`config.mk`:
```
export PLATFORM = asap7
export DESIGN_NAME = dp_sequencer
export DESIGN_NICKNAME = d
export VERILOG_FILES = /design/src/rtl/dp_sequencer.sv
export SDC_FILE = /design/constraint.sdc
export NUM_CORES = 1
export LEC_CHECK = 0
export BUFFER_PORTS_ARGS = -buffer_cell BUFx2_ASAP7_75t_R
export CAP_MARGIN = 25
export CORE_MARGIN = 1.2
export CORE_UTILIZATION = 49
export CORNER = TC
export DETAILED_ROUTE_END_ITERATION = 16
export PLACE_DENSITY = 0.82
export SYNTH_ARGS = -nofsm -noshare
export SYNTH_HDL_FRONTEND = slang
export SYNTH_SLANG_ARGS = --single-unit
```
`constraint.sdc`:
```
# times in ps, capacitances in fF
create_clock -name clk -period 305 [get_ports clk]
set_input_delay 15.25 -clock clk [delete_from_list [all_inputs] [get_ports clk]]
set_output_delay 15.25 -clock clk [all_outputs]
set_load 2 [all_outputs]
```
`src/rtl/dp_sequencer.sv`:
```
// Multi-cycle issue sequencer for ARM data-processing instructions: decode, operand fetch,
// shifter operand, ALU drive and result/NZCV commit. Define DP_SEQUENCER_SHIFT_EN for register-form immediate shifts.
module dp_sequencer (
  input  logic        clk,
  input  logic        reset,
  input  logic        instr_valid,
  output logic        instr_ready,
  input  logic [31:0] instr,
  output logic [3:0]  rf_raddr_a,
  output logic [3:0]  rf_raddr_b,
  input  logic [31:0] rf_rdata_a,
  input  logic [31:0] rf_rdata_b,
  output logic        rf_we,
  output logic [3:0]  rf_waddr,
  output logic [31:0] rf_wdata,
  output logic [31:0] alu_operand_a,
  output logic [31:0] alu_operand_b,
  output logic [3:0]  alu_control,
  output logic        alu_carry,
  input  logic [31:0] alu_result,
  input  logic [3:0]  alu_nzcv,
  input  logic        alu_result_writeback,
  output logic [3:0]  cpsr_nzcv,
  output logic        done,
  output logic        done_illegal,
  output logic        done_cond_pass
);

  typedef enum logic [1:0] {S_IDLE, S_READ, S_EXEC, S_WB} state_t;

  state_t      state;
  logic [31:0] ir;
  logic [3:0]  nzcv_q;
  logic        flag_upd;

  logic [3:0]  opcode;
  logic        set_flags;
  logic        is_test;
  logic        is_logic;
  logic        reg_bad;
  logic        illegal;
  logic        cond_pass;
  logic [31:0] op2;
  logic        sh_c;

  function automatic logic [31:0] ror32(input logic [31:0] v, input logic [4:0] s);
    return (v >> s) | (v << (6'd32 - {1'b0, s}));
  endfunction

  assign opcode    = ir[24:21];
  assign set_flags = ir[20];
  assign is_test   = (opcode[3:2] == 2'b10);
  assign is_logic  = (opcode[2:1] == 2'b00) || (opcode[3:2] == 2'b11);

  assign instr_ready   = reset && (state == S_IDLE);
  assign rf_raddr_a    = ir[19:16];
  assign rf_raddr_b    = ir[3:0];
  assign alu_control   = opcode;
  assign alu_carry     = cpsr_nzcv[1];
  assign alu_operand_a = (state == S_EXEC) ? rf_rdata_a : '0;
  assign alu_operand_b = (state == S_EXEC) ? op2 : '0;

`ifdef DP_SEQUENCER_SHIFT_EN
  assign reg_bad = !ir[25] && ir[4];
`else
  assign reg_bad = !ir[25] && (ir[11:4] != 8'h00);
`endif

  assign illegal = (ir[27:26] != 2'b00) || reg_bad || (is_test && !set_flags) ||
                   ((ir[15:12] == 4'hF) && !is_test);

  always_comb begin
    logic n, z, c, v;
    {n, z, c, v} = cpsr_nzcv;
    cond_pass = 1'b0;
    case (ir[31:28])
      4'h0: cond_pass = z;
      4'h1: cond_pass = !z;
      4'h2: cond_pass = c;
      4'h3: cond_pass = !c;
      4'h4: cond_pass = n;
      4'h5: cond_pass = !n;
      4'h6: cond_pass = v;
      4'h7: cond_pass = !v;
      4'h8: cond_pass = c && !z;
      4'h9: cond_pass = !c || z;
      4'hA: cond_pass = (n == v);
      4'hB: cond_pass = (n != v);
      4'hC: cond_pass = !z && (n == v);
      4'hD: cond_pass = z || (n != v);
      4'hE: cond_pass = 1'b1;
      default: cond_pass = 1'b0;
    endcase
  end

  // Shift amount 0 encodes LSR/ASR #32 and RRX; the 33-bit forms carry the shifted-out bit.
  always_comb begin
    op2  = '0;
    sh_c = cpsr_nzcv[1];
    if (ir[25]) begin
      op2 = ror32({24'h0, ir[7:0]}, {ir[11:8], 1'b0});
      if (ir[11:8] != 4'h0) sh_c = op2[31];
    end else begin
`ifdef DP_SEQUENCER_SHIFT_EN
      logic [4:0]  amt;
      logic [31:0] rm;
      amt = ir[11:7];
      rm  = rf_rdata_b;
      case (ir[6:5])
        2'b00: begin
          if (amt == 5'd0) op2 = rm;
          else {sh_c, op2} = {1'b0, rm} << amt;
        end
        2'b01: begin
          if (amt == 5'd0) begin
            op2  = '0;
            sh_c = rm[31];
          end else {op2, sh_c} = {rm, 1'b0} >> amt;
        end
        2'b10: begin
          if (amt == 5'd0) begin
            op2  = {32{rm[31]}};
            sh_c = rm[31];
          end else {op2, sh_c} = $signed({rm, 1'b0}) >>> amt;
        end
        default: begin
          if (amt == 5'd0) begin
            op2  = {cpsr_nzcv[1], rm[31:1]};
            sh_c = rm[0];
          end else begin
            op2  = ror32(rm, amt);
            sh_c = op2[31];
          end
        end
      endcase
`else
      op2 = rf_rdata_b;
`endif
    end
  end

  always_ff @(posedge clk or negedge reset) begin
    if (!reset) begin
      state          <= S_IDLE;
      ir             <= '0;
      cpsr_nzcv      <= '0;
      nzcv_q         <= '0;
      flag_upd       <= 1'b0;
      rf_we          <= 1'b0;
      rf_waddr       <= '0;
      rf_wdata       <= '0;
      done           <= 1'b0;
      done_illegal   <= 1'b0;
      done_cond_pass <= 1'b0;
    end else begin
      case (state)
        S_IDLE: begin
          if (instr_valid) begin
            ir    <= instr;
            state <= S_READ;
          end
        end
        S_READ: state <= S_EXEC;
        S_EXEC: begin
          rf_we          <= !illegal && cond_pass && alu_result_writeback;
          rf_waddr       <= ir[15:12];
          rf_wdata       <= alu_result;
          done           <= 1'b1;
          done_illegal   <= illegal;
          done_cond_pass <= !illegal && cond_pass;
          flag_upd       <= !illegal && cond_pass && set_flags;
          // Logical ops take C from the shifter and keep V.
          nzcv_q         <= is_logic ? {alu_nzcv[3:2], sh_c, cpsr_nzcv[0]} : alu_nzcv;
          state          <= S_WB;
        end
        S_WB: begin
          if (flag_upd) cpsr_nzcv <= nzcv_q;
          flag_upd       <= 1'b0;
          rf_we          <= 1'b0;
          rf_waddr       <= '0;
          rf_wdata       <= '0;
          done           <= 1'b0;
          done_illegal   <= 1'b0;
          done_cond_pass <= 1'b0;
          state          <= S_IDLE;
        end
        default: state <= S_IDLE;
      endcase
    end
  end

endmodule

```
Yosys cells after proc, flatten, opt, wreduce, memory -nomap -nowiden
Cells that the tools add are included.
{ "word_totals": {"register_bits": 83, "latchBits": 0, "ram_bits": 0, "romBits": 0, "out_inout_bits": 122, "wordCells": 86, "n_memories": 0} }
{ "classes": {"n_addsub": 1, "multipliers": 0, "div": 0, "magnitude_cmp": 0, "eq_ne": 23, "n_shift": 2, "mux": 16, "bitwise": 1, "n_reduce_logical": 32} }
{ "op_table": {"columns": ["cell", "count"], "rows": [
  ["$mux 32", 3],
  ["$pmux 32 s2", 1],
  ["$eq 4x4->1 const B", 8],
  ["$or 32x32->32", 1],
  ["$shl 8x6->32", 1],
  ["$shr 8x5->32", 1],
  ["$eq 4x3->1 const B", 4],
  ["$pmux 1 s15", 1],
  ["$pmux 1 s2", 5],
  ["$logic_and 1x1->1", 9],
  ["$eq 2x2->1 const B", 4],
  ["$eq 4x2->1 const B", 2],
  ["$logic_not 1->1", 8],
  ["$pmux 2 s4", 1],
  ["$pmux 4 s2", 1],
  ["$reduce_bool 8->1", 1],
  ["$logic_or 1x1->1", 6],
  ["$sub 6x5->6 const A", 1],
  ["$eq 4x1->1 const B", 1],
  ["$logic_not 2->1", 2],
  ["$logic_not 4->1", 1],
  ["$mux 2", 2],
  ["$reduce_and 2->1", 2],
  ["$reduce_bool 2->1", 2],
  ["6 further kinds", 7]
]} }

Logic depth before layout (Yosys ltp)
Gate-level depths: netlist (run 1).
{ "depth": {"depth_word": 9, "mapped_depth": 8} }

Least setup slack after synthesis (run 1)
No wires, ideal clock.
{ "synth_timing": {"path_type": "reg-to-reg", "start": "reg ir[11]", "end": "reg rf_we", "setup_time_ps": 18.9, "t_arrival_ps": 249.6, "required_ps": 286.1, "setup_slack_ps": 36.6, "stages_incl_launch_ff": 7, "n_path_buf": 0, "period_less_slack_ps": 268.4, "cell_sequence": "DFFASRHQNx1 > AND4x1 > AO21x1 > AND5x2 > AND3x1 > OA31x2 > AO22x2"} }
{ "synth_via": {"elab_chain_len": 9} }
{ "synth_rtl": {"columns": ["item", "line_no", "text"], "rows": [
  ["from (decl)", "32", "logic [31:0] ir;"],
  ["from (signal assigned)", "159", "ir <= instr;"],
  ["$reduce_bool 8->1", "66", "assign reg_bad = !ir[25] && (ir[11:4] != 8'h00);"],
  ["$logic_and 1x1->1", "66", null],
  ["$logic_or 1x1->1 (3 in series)", "69", "assign illegal = (ir[27:26] != 2'b00) || reg_bad || (is_test && !set_flags) ||"],
  ["$logic_not 1->1", "165", "rf_we <= !illegal && cond_pass && alu_result_writeback;"],
  ["$logic_and 1x1->1 (2 in series)", "165", null],
  ["$pmux 1 s2", "156", "case (state)"],
  ["to (signal assigned)", "165", null],
  ["to (decl)", "13", "output logic rf_we,"]
]} }
Every way passes these cells.
A chain may end at the register's enable or synchronous reset.

Worst setup path in the final report (run 1)
{ "layout_timing": {"start": "reg ir[9]", "end": "out alu_operand_b[20]"} }
{ "layout_via": {"elab_chain_len": 5, "word_cells_on_any_way": 6, "classes_between": "add/sub (1); shift (2); mux (2); bitwise (1)"} }
{ "layout_rtl": {"columns": ["item", "line_no", "text"], "rows": [
  ["$sub 6x5->6", "47", "return (v >> s) | (v << (6'd32 - {1'b0, s}));"],
  ["$shl 8x6->32", "47", null],
  ["$or 32x32->32 *", "47", null],
  ["$mux 32 *", "100", "if (ir[25]) begin"],
  ["$mux 32 *", "61", "assign alu_operand_b = (state == S_EXEC) ? op2 : '0;"],
  ["to (decl)", "17", "output logic [31:0] alu_operand_b,"]
]} }
Every way passes the cells marked *; elsewhere a longest branch is shown, timed or not.

==> results of run 1 <==
-- what timing repair did --
| action | in CTS | in global routing |
|---|---|---|
| cloned | 1 | 1 |
| endpoints found under the hold margin | 153 | 13 |
| pin swaps | 13 | 12 |
| gates resized for setup | 55 | 22 |
| setup buffers | 11 | 8 |
| setup endpoints to repair | 32 | 35 |
| hold buffers | 142 | 13 |
-- state kept, by name (all words and copies together) (netlist names), 2 cells and up --
| name | count |
|---|---|
| ir | 32 |
| rf_wdata | 32 |
| cpsr_nzcv | 4 |
| nzcv_q | 4 |
| rf_waddr | 4 |
| state | 2 |
-- how the worst max path moves through the flow --
stage,from,to,slack (ps),cells past startpoint
floorplan,ir[11]$_DFFE_PN0P_,rf_we$_DFFE_PN0P_,37,6
global placement,ir[9]$_DFFE_PN0P_,alu_operand_b[18],4,8
detailed placement,ir[9]$_DFFE_PN0P_,alu_operand_b[19],-1,8
CTS,ir[9]$_DFFE_PN0P_,alu_operand_b[16],-57,9
global route,ir[9]$_DFFE_PN0P_,alu_operand_b[20],-67,8
finish,ir[9]$_DFFE_PN0P_,alu_operand_b[20],-56,8
-- worst register-to-register path, stage by stage, from the launching register on --
cell and delay (ps):
DFFASRHQNx1 70, BUFx3 26, AND3x4 28, XNOR2x2 41, NOR2x1 19, AND3x1 32, BUFx3 19, BUFx3 15
OR3x1 13, AO22x1 22
-- metal layers --
layer  vias to the layer above  wire (µm)  GRT usage
M7                           -          0          0
M6                           0          0          0
M5                           0        196     0.0615
M4                         214        293     0.0395
M3                         725       1200      0.272
M2                        3870        682      0.251
M1                        2782          -          -
-- power breakdown --
group | internal, µW | switching [µW] | total [µW]
clock | 98.2 | 105 | 204
combinational | 794 | 800 | 1590
sequential | 499 | 104 | 603
total | 1390 | 1010 | 2400
-- cells in the final DEF (no fill, tap or decap), drive strengths merged, types with 13 or more instances in the layout --
| cell | netlist | routed |
|---|---|---|
| AO22 | 45 | 45 |
| NAND2 | 13 | 13 |
| AO21 | 64 | 64 |
| OA21 | 15 | 15 |
| INV | 78 | 79 |
| NOR2 | 48 | 48 |
| DFFASRHQN | 83 | 83 |
| BUF | 58 | 468 |
| TIEHI | 1 | 83 |
| AND3 | 45 | 45 |
| AND2 | 39 | 40 |
-- stage by stage --
step / cell area, µm² / hold slack [ps]
2_1_floorplan: 77.4 / -5.91
3_3_place_gp: 96.7 / 38.7
3_5_place_dp: 96.7 / 39.2
4_1_cts: 112 / 0.0307
5_1_grt: 114 / -0.138
6_report: 114 / -0.245
-- cells by family (layout without fill, tap and decap cells) --
kind of cell    Yosys count  count (layout)  synth area share
compound gates          159             159             0.238
flops                    83              83             0.426
other cells               1              83          0.000592
buf+inv                 136             548             0.107
xor+xnor                  8               8            0.0174
simple gates            173             174             0.211
-- layout make-up --
type	count	area, µm²	share of cell area
clock inverters	2	0.394	0.00344
inverters	78	3.46	0.0302
well taps	88	2.57	0.0224
flip-flops and latches	83	31.5	0.275
repair buffers	455	36.3	0.317
tie cells	83	3.63	0.0317
multi-input cells	341	35.1	0.307
clock buffers	13	1.57	0.0138
-- cell usage after synthesis, drive strengths merged, types with 4 or more instances --
cell type,n,area [µm²]
OA21,15,1.53
OR4,9,0.919
OR3,11,0.962
OAI21,4,0.467
NAND2,13,1.14
AO32,11,1.28
XNOR2,6,0.962
OA211,9,1.05
DFFASRHQN,83,31.5
AO21,64,5.61
NOR2,48,4.20
AND2,39,3.41
AO22,45,5.93
AND4,5,0.510
INV,78,3.41
BUF,58,4.46
AND3,45,3.94
AO221,4,0.583
==> results.yml, run 1 <==
clocking:
  clockBufferDepth: 2
  cts-buffers-inserted: 9
  clkSinkCount: 83
  root_buffer: "BUFx4"
  cts_htree_levels: 3
  clock_latency_ps: 64
  path_clk_slew_ps: 25
  cts_tree: "done"
routing:
  first_pass_iters: 4
  antenna_left: 0
  vias: 7591
  wl_per_cell_um: 2.07
  routed_wl_um: 2370
  vias_per_cell: 6.64
  drt_iter0_markers: 203
  remaining_drc_errors: 0
grt:
  globalRouteOverflowTotal: 0
  grt_max_degree: 84
  grt_pass1_wl_um: 3530
  gr-usage-all-layers: 0.128
  grt_pass1_vias: 7082
floorplanning:
  dieArea_um2: 215
  initial_utilization: 0.509
  core_area_um2: 145
  dieHeight_um: 14.7
  row_count: 44
  die_x_um: 14.7
  boundaryPins: 258
synth:
  synth_warnings: 1
  synthFlopType: "DFFASRHQNx1"
  ys_seq_area_frac: 0.426
  syn_inst: 560
  synth_cell_type_count: 33
  synth_area_um2: 73.9
  synthArstFlopShare: 1.00
  ys_ff_latch: 83
  synth.avg_cell_area_um2: 0.132
final_layout:
  area_delta_synth_final_pct: 54.9
  fin_cells: 1143
  fin_nets: 1187
  drive_above_1_share: 0.529
  num_antenna_cells: 0
  nFillCells: 644
  final_util: 0.789
timing:
  fmax_mhz: 2770
  rsz0062_at_grt: "true"
  finClkSkew_ps: 5.35
  finalSetupViolations: 32
  slew_viol_final: 0
  relSlewSlack: 0.584
  setup_ws_ps: -56.4
  tns_ps: -1411
  whs_ps: -0.245
  fin_crit_ps: 361
  period_share: 1.19
  tightest_slew_ps: 133
  hold_violations: 1
critical_path:
  path_delay_family: "buffers and inverters"
  crit_chain: "BUFx3 -> AND3x4 -> XNOR2x2 -> NOR2x1 -> BUFx3 -> AOI22x1 -> OA211x2 -> BUFx6f"
  r2r_end: "nzcv_q[1]$_DFFE_PN0P_"
  max_stage_delay_ps: 70
  timing.rr.start: "ir[9]$_DFFE_PN0P_"
  cp.required_ps: 290
  critPathMaxFanout: 4
  arrival_ps: 346
  critPathBufInv: 3
  r2r_cells: 9
  endpoint_kind: "primary output"
  crit_slowest_cell: "DFFASRHQNx1"
  path_class: "register to primary output"
  reg2reg_slack_ps: 1
  cp_common_cell: "BUFx3"
  crit_path_start_kind: "register"
worst_hold_path:
  hold_path.class: "primary input to asynchronous set/reset pin"
placement:
  preCtsSetupSlack_ps: -1.43
  dp_hpwl_um: 1580
  dp_cells: 953
  place_congestion: 0.602
  port_buffers: 257
power_and_ir_drop:
  leakage_uw: 0.0895
  vdd_drop_max_uv: 6390
  p_per_area_nw_per_um2: 21000
  p_total_uw: 2400
job:
  maxCapViolCount: 0
run_status:
  outcome: "complete, but fails checks"
  violations: "hold timing, setup timing"
Note: power is estimated with default switching activity, not from simulation.
==> run 2: changes to the inputs <==
--- a/config.mk
+++ b/config.mk
@@ -11,6 +11,7 @@
 export CORE_UTILIZATION = 49
 export CORNER = TC
 export DETAILED_ROUTE_END_ITERATION = 16
+export HOLD_SLACK_MARGIN = 15.0
 export PLACE_DENSITY = 0.82
 export SYNTH_ARGS = -nofsm -noshare
 export SYNTH_HDL_FRONTEND = slang
==> results.yml, run 2 (synthesis gave the netlist of run 1 again) <==
power_and_ir_drop:
  p_per_area_nw_per_um2: 21500
  vdd_drop_max_uv: 6750
  sw_frac_of_total: 0.413
  combPwrFrac: 0.681
  leakage_uw: 0.0938
  p_total_uw: 2550
  clkPwrFrac: 0.080
  switchingPower_uw: 1050
  p_seq_frac: 0.238
  intPower_uw: 1500
grt:
  grt_pass1_wl_um: 3710
  grt_max_degree: 84
  gr-usage-all-layers: 0.134
  grt_pass1_vias: 7509
  globalRouteOverflowTotal: 0
routing:
  m3_length_um: 1260
  wl_m4_um: 310
  vias: 7960
  antenna_left: 0
  routed_wl_um: 2470
  wl_per_cell_um: 2.06
  drt-m2-wl_um: 701
  remaining_drc_errors: 0
  first_pass_iters: 6
  drt_iter0_markers: 201
  vias_per_cell: 6.64
critical_path:
  timing.rr.start: "ir[9]$_DFFE_PN0P_"
  r2r_end: "flag_upd$_DFFE_PN0P_"
  reg2reg_slack_ps: 0.6
  cp_common_cell: "AND2x4"
  max_stage_delay_ps: 73
  crit_slowest_cell: "DFFASRHQNx1"
  arrival_ps: 346
  path_class: "register to primary output"
  r2r_cells: 8
  endpoint_kind: "primary output"
  crit_path_start_kind: "register"
  crit_chain: "BUFx6f -> AND2x4 -> AND2x4 -> AO21x1 -> AO221x1 -> AO22x1 -> AND2x2 -> BUFx2"
  cp.required_ps: 290
  critPathMaxFanout: 13
timing:
  finalSetupViolations: 32
  whs_ps: 15.8
  slew_viol_final: 0
  period_share: 1.18
  relSlewSlack: 0.534
  tns_ps: -1497
  fmax_mhz: 2770
  finClkSkew_ps: 5.84
  rsz0062_at_grt: "true"
  tightest_slew_ps: 149
  hold_violations: 0
  fin_crit_ps: 361
  setup_ws_ps: -56.0
clocking:
  clkSinkCount: 83
  cts-buffers-inserted: 9
  path_clk_slew_ps: 25
  cts_tree: "done"
  cts_htree_levels: 3
  clock_latency_ps: 65
  root_buffer: "BUFx4"
  clockBufferDepth: 2
final_layout:
  area_delta_synth_final_pct: 60.3
  drive_above_1_share: 0.553
  largest_registers: "ir (32), rf_wdata (32)"
  nFillCells: 577
  num_antenna_cells: 0
  layout_commonest_cell: "BUFx2"
  fin_cells: 1199
  most-common-layout-cells: "BUFx2, DFFASRHQNx1, TIEHIx1"
  fin_nets: 1243
floorplanning:
  die_x_um: 14.7
  row_count: 44
  boundaryPins: 258
  initial_utilization: 0.509
  dieHeight_um: 14.7
  dieArea_um2: 215
  core_area_um2: 145
placement:
  place_congestion: 0.602
  preCtsSetupSlack_ps: -1.43
  dp_hpwl_um: 1580
  dp_cells: 953
  port_buffers: 257
run_status:
  violations: "setup timing"
  outcome: "complete, but fails checks"
job:
  maxCapViolCount: 0
worst_hold_path:
  hold_path.class: "primary input to asynchronous set/reset pin"
==> run 2: cell types whose count changed in the layout (fill, tap and decap cells not counted) <==
| cell | change |
|---|---|
| AND2x4 | +1 |
| NOR2x2 | +1 |
| NOR2x1 | -1 |
| AND2x2 | -2 |
| BUFx6f | -2 |
| NAND2x2 | -1 |
| BUFx3 | +1 |
| BUFx2 | +58 |
| NAND2x1 | +1 |
==> run 2: critical path, delay by kind of cell (launching register included) <==
kind / cells / cell delay [ps]
compound gates: 3 / 87
flops: 1 / 73
simple gates: 3 / 66
buf+inv: 2 / 55
==> run 2: worst max path at each step <==
stage / startpoint / endpoint / slack, ps / cells past startpoint
CTS: ir[9]$_DFFE_PN0P_ / alu_operand_b[16] / -57 / 9
finish: ir[9]$_DFFE_PN0P_ / alu_operand_b[12] / -56 / 8
floorplan: ir[11]$_DFFE_PN0P_ / rf_we$_DFFE_PN0P_ / 37 / 6
global route: ir[9]$_DFFE_PN0P_ / alu_operand_b[20] / -66 / 8
detailed placement: ir[9]$_DFFE_PN0P_ / alu_operand_b[19] / -1 / 8
global placement: ir[9]$_DFFE_PN0P_ / alu_operand_b[18] / 4 / 8
==> run 2: power groups by stage <==
stage | Combinational, µW | Sequential [µW] | Clock, µW
floorplan | 1080 | 594 | 0
global placement | 1350 | 611 | 0
detailed placement | 1370 | 614 | 0
CTS | 1650 | 602 | 206
global route | 1800 | 616 | 217
finish | 1740 | 608 | 205
==> run 2: routing by layer <==
layer  up-vias  track usage  share of wire
M5           2       0.0619          0.083
M1        2893            -              -
M2        4045        0.255           0.28
M4         229       0.0465           0.13
M6           0            0              0
M7           -            0              0
M3         791        0.287           0.51
==> run 2: stage by stage <==
stage,utilization,instance area (µm²)
3_5_place_dp,0.667,96.7
2_1_floorplan,-,77.4
5_1_grt,0.817,118
4_1_cts,0.799,116
3_3_place_gp,0.667,96.7
6_report,0.817,118
==> run 2: layout make-up <==
cell class,instances,area (µm²),share of cell area
tap,88,2.57,0.0217
multi-input combinational,340,35.1,0.296
sequential,83,31.5,0.266
clock buffer,13,1.57,0.0133
timing repair buffer,512,40.3,0.340
inverter,78,3.46,0.0292
tie,83,3.63,0.0307
clock inverter,2,0.394,0.00332
==> run 2: repair_timing <==
| item | CTS | global route |
|---|---|---|
| endpoints found under the setup margin | 32 | 35 |
| cloned | 1 | 1 |
| hold buffers | 197 | 15 |
| setup buffers | 11 | 7 |
| resized for setup | 55 | 22 |
| pin swaps | 13 | 12 |
| hold endpoints to repair | 153 | 89 |
==> run 3: changes to the inputs <==
==> config.mk (replaced) <==
export PLATFORM = asap7
export DESIGN_NAME = dp_sequencer
export DESIGN_NICKNAME = d
export VERILOG_FILES = /design/src/rtl/dp_sequencer.sv
export SDC_FILE = /design/constraint.sdc
export NUM_CORES = 1
export LEC_CHECK = 0
export ABC_AREA = 1
export BUFFER_PORTS_ARGS = -buffer_cell BUFx2_ASAP7_75t_R
export CAP_MARGIN = 25
export CORE_MARGIN = 0.5
export CORE_UTILIZATION = 50
export CORNER = TC
export DETAILED_ROUTE_END_ITERATION = 16
export HOLD_SLACK_MARGIN = 15.0
export PLACE_DENSITY_LB_ADDON = 0.15
export SYNTH_ARGS = -nofsm -noshare
export SYNTH_HDL_FRONTEND = slang
export SYNTH_SLANG_ARGS = --single-unit
==> results.yml, run 3 <==
timing:
  tightest_slew_ps: 134
  period_share: 1.20
  slew_viol_final: 0
  relSlewSlack: 0.581
  finClkSkew_ps: 5.43
  hold_violations: 0
  setup_ws_ps: -60.3
  tns_ps: -1674
  fin_crit_ps: 365
  rsz0062_at_grt: "true"
  fmax_mhz: 2740
  finalSetupViolations: 32
placement:
  placed_cell_area_um2: 102
  place_congestion: 0.597
  dp_hpwl_um: 1440
  port_buffers: 257
  preCtsSetupSlack_ps: -6.47
clocking:
  path_clk_slew_ps: 31
  clock_latency_ps: 68
  clockBufferDepth: 2
  cts_htree_levels: 3
  root_buffer: "BUFx4"
  clkSinkCount: 83
  cts-buffers-inserted: 9
  cts_tree: "done"
synth:
  synth_simple_gate_area_share: 0.234
  synth_area_um2: 78.7
  synth.avg_cell_area_um2: 0.129
  synth_common_cells: "DFFASRHQNx1, INVx1, NOR2x1"
  synthArstFlopShare: 1.00
  yosysTopAreaCell: "DFFASRHQNx1"
  syn_inst: 609
  ys_seq_area_frac: 0.400
  synth_cell_type_count: 32
  synth_top_area_frac: 0.400
  synthXorXnorAreaFrac: 0.00815
  synth_fa_ha_area_frac: 0
  ys_ff_latch: 83
  synth_warnings: 1
  synthTopCellsByArea: "DFFASRHQNx1, NOR2x1, AO21x1, AO22x1, NAND2x1"
  synth_compound_area_frac: 0.259
  synthFlopType: "DFFASRHQNx1"
  synth_comb_area_leader: "compound AO/OA/AOI/OAI gates"
  synth.most_common_cell: "DFFASRHQNx1"
grt:
  grt_pass1_wl_um: 3530
  grt_max_degree: 84
  grt_pass1_vias: 7665
  gr-usage-all-layers: 0.150
  globalRouteOverflowTotal: 0
critical_path:
  path_delay_family: "flip-flops"
  endpoint_kind: "primary output"
  cp.required_ps: 290
  arrival_ps: 350
  cp_common_cell: "BUFx3"
  crit_path_start_kind: "register"
  max_stage_delay_ps: 85
  critPathBufInv: 3
  critPathMaxFanout: 5
  crit_chain: "NAND2x2 -> BUFx3 -> XOR2x2 -> BUFx3 -> AOI21x1 -> AO21x1 -> AND2x2 -> BUFx6f"
  path_class: "register to primary output"
  crit_slowest_cell: "DFFASRHQNx1"
power_and_ir_drop:
  vdd_drop_max_uv: 6990
  leakage_uw: 0.0965
  p_per_area_nw_per_um2: 21900
final_layout:
  num_antenna_cells: 0
  stdcell_area_um2: 126
  area_delta_synth_final_pct: 60.5
  layout_commonest_cell: "BUFx2"
  final_util: 0.815
  nFillCells: 667
  fin_nets: 1338
  largest_registers: "ir (32), rf_wdata (32)"
  drive_above_1_share: 0.519
  most-common-layout-cells: "BUFx2, DFFASRHQNx1, TIEHIx1"
floorplanning:
  row_count: 46
  initial_utilization: 0.508
  dieHeight_um: 13.5
  boundaryPins: 258
  dieArea_um2: 183
  core_area_um2: 155
  die_x_um: 13.5
run_status:
  violations: "setup timing"
  outcome: "complete, but fails checks"
worst_hold_path:
  hold_path.class: "primary input to register"
routing:
  remaining_drc_errors: 0
  drt-m2-wl_um: 752
  wl_m4_um: 276
  vias: 8361
  antenna_left: 0
  wl_per_cell_um: 1.86
  m3_length_um: 1250
  routed_wl_um: 2410
  vias_per_cell: 6.44
  drt_iter0_markers: 225
  first_pass_iters: 4
job:
  maxCapViolCount: 0
run 3: cell count changes after synthesis, moves of 11 or more:
cell     change
AOI21x1     +32
OAI21x1     +27
NAND2x1     +33
AND2x2      -24
NOR2x1      +26
AO22x1      -11
run 3: where the power goes:
part	internal (µW)	total (µW)	switching [µW]	leakage, µW
Sequential	499	622	123	0.0137
Clock	80.9	204	123	0.00213
Combinational	903	1940	1030	0.0807
run 3: per-layer routing:
layer | track usage | vias to the layer above | part of all wire
M3 | 0.314 | 774 | 0.52
M4 | 0.0336 | 190 | 0.11
M5 | 0.0558 | 0 | 0.055
M6 | 0 | 0 | 0
M2 | 0.327 | 4291 | 0.31
M7 | 0 | - | 0
M1 | - | 3106 | -
run 3: repair_timing:
item | in CTS | in global routing
endpoints found under the hold margin | 153 | 122
pin swaps | 14 | 19
endpoints found under the setup margin | 32 | 71
hold buffers | 210 | 43
gates cloned | 1 | 1
resized for setup | 49 | 20
setup buffers | 14 | 6
run 3: worst min-delay path, stage by stage:
cell	delay, ps
BUFx2	16
BUFx2	17
BUFx2	17
AO21x1	20
BUFx2	18
run 3: through the flow:
| stage | power, µW | hold slack (ps) | std cells |
|---|---|---|---|
| after global routing | 2850 | 14.8 | 1299 |
| after global placement | 2120 | 37.4 | 1008 |
| after floorplan | 1830 | -5.91 | 691 |
| after detailed placement | 2140 | 38.1 | 1008 |
| after CTS | 2650 | -17.6 | 1249 |
| final | 2760 | 17.1 | 1299 |
run 3: final cells by class:
cell class,count,area (µm²),share of cell area
sequential,83,31.5,0.249
multi-input combinational,393,40.2,0.318
clock buffer,11,1.20,0.00947
timing repair inverter,1,0.0729,0.000577
inverter,77,3.56,0.0282
clock inverter,5,0.744,0.00589
tie,83,3.63,0.0288
tap,92,2.68,0.0212
timing repair buffer,554,42.7,0.339
run 3: worst paths after layout:
path | slack (ps) | endpoint | cells after the start | from
max in group asynchronous | 196 | cpsr_nzcv[2]$_DFFE_PN0P_ | 6 | reset
min in group asynchronous | 26 | rf_wdata[9]$_DFFE_PN0P_ | 5 | reset
worst min register to register | 57 | done_illegal$_DFFE_PN0P_ | 1 | done_illegal$_DFFE_PN0P_
worst min-delay path | 17 | ir[20]$_DFFE_PN0P_ | 5 | instr[20]
worst max register to register | 11 | ir[6]$_DFFE_PN0P_ | 6 | state[1]$_DFFE_PN0P_
worst max-delay path | -60 | alu_operand_b[31] | 8 | ir[9]$_DFFE_PN0P_
run 3: cells by family (layout without fill, tap and decap cells):
family,after synthesis,after routing
buffers and inverters,132,648
XOR/XNOR,4,4
AND/OR/NAND/NOR,205,205
other,1,83
flip-flops,83,83
AO/OA/AOI/OAI,184,184
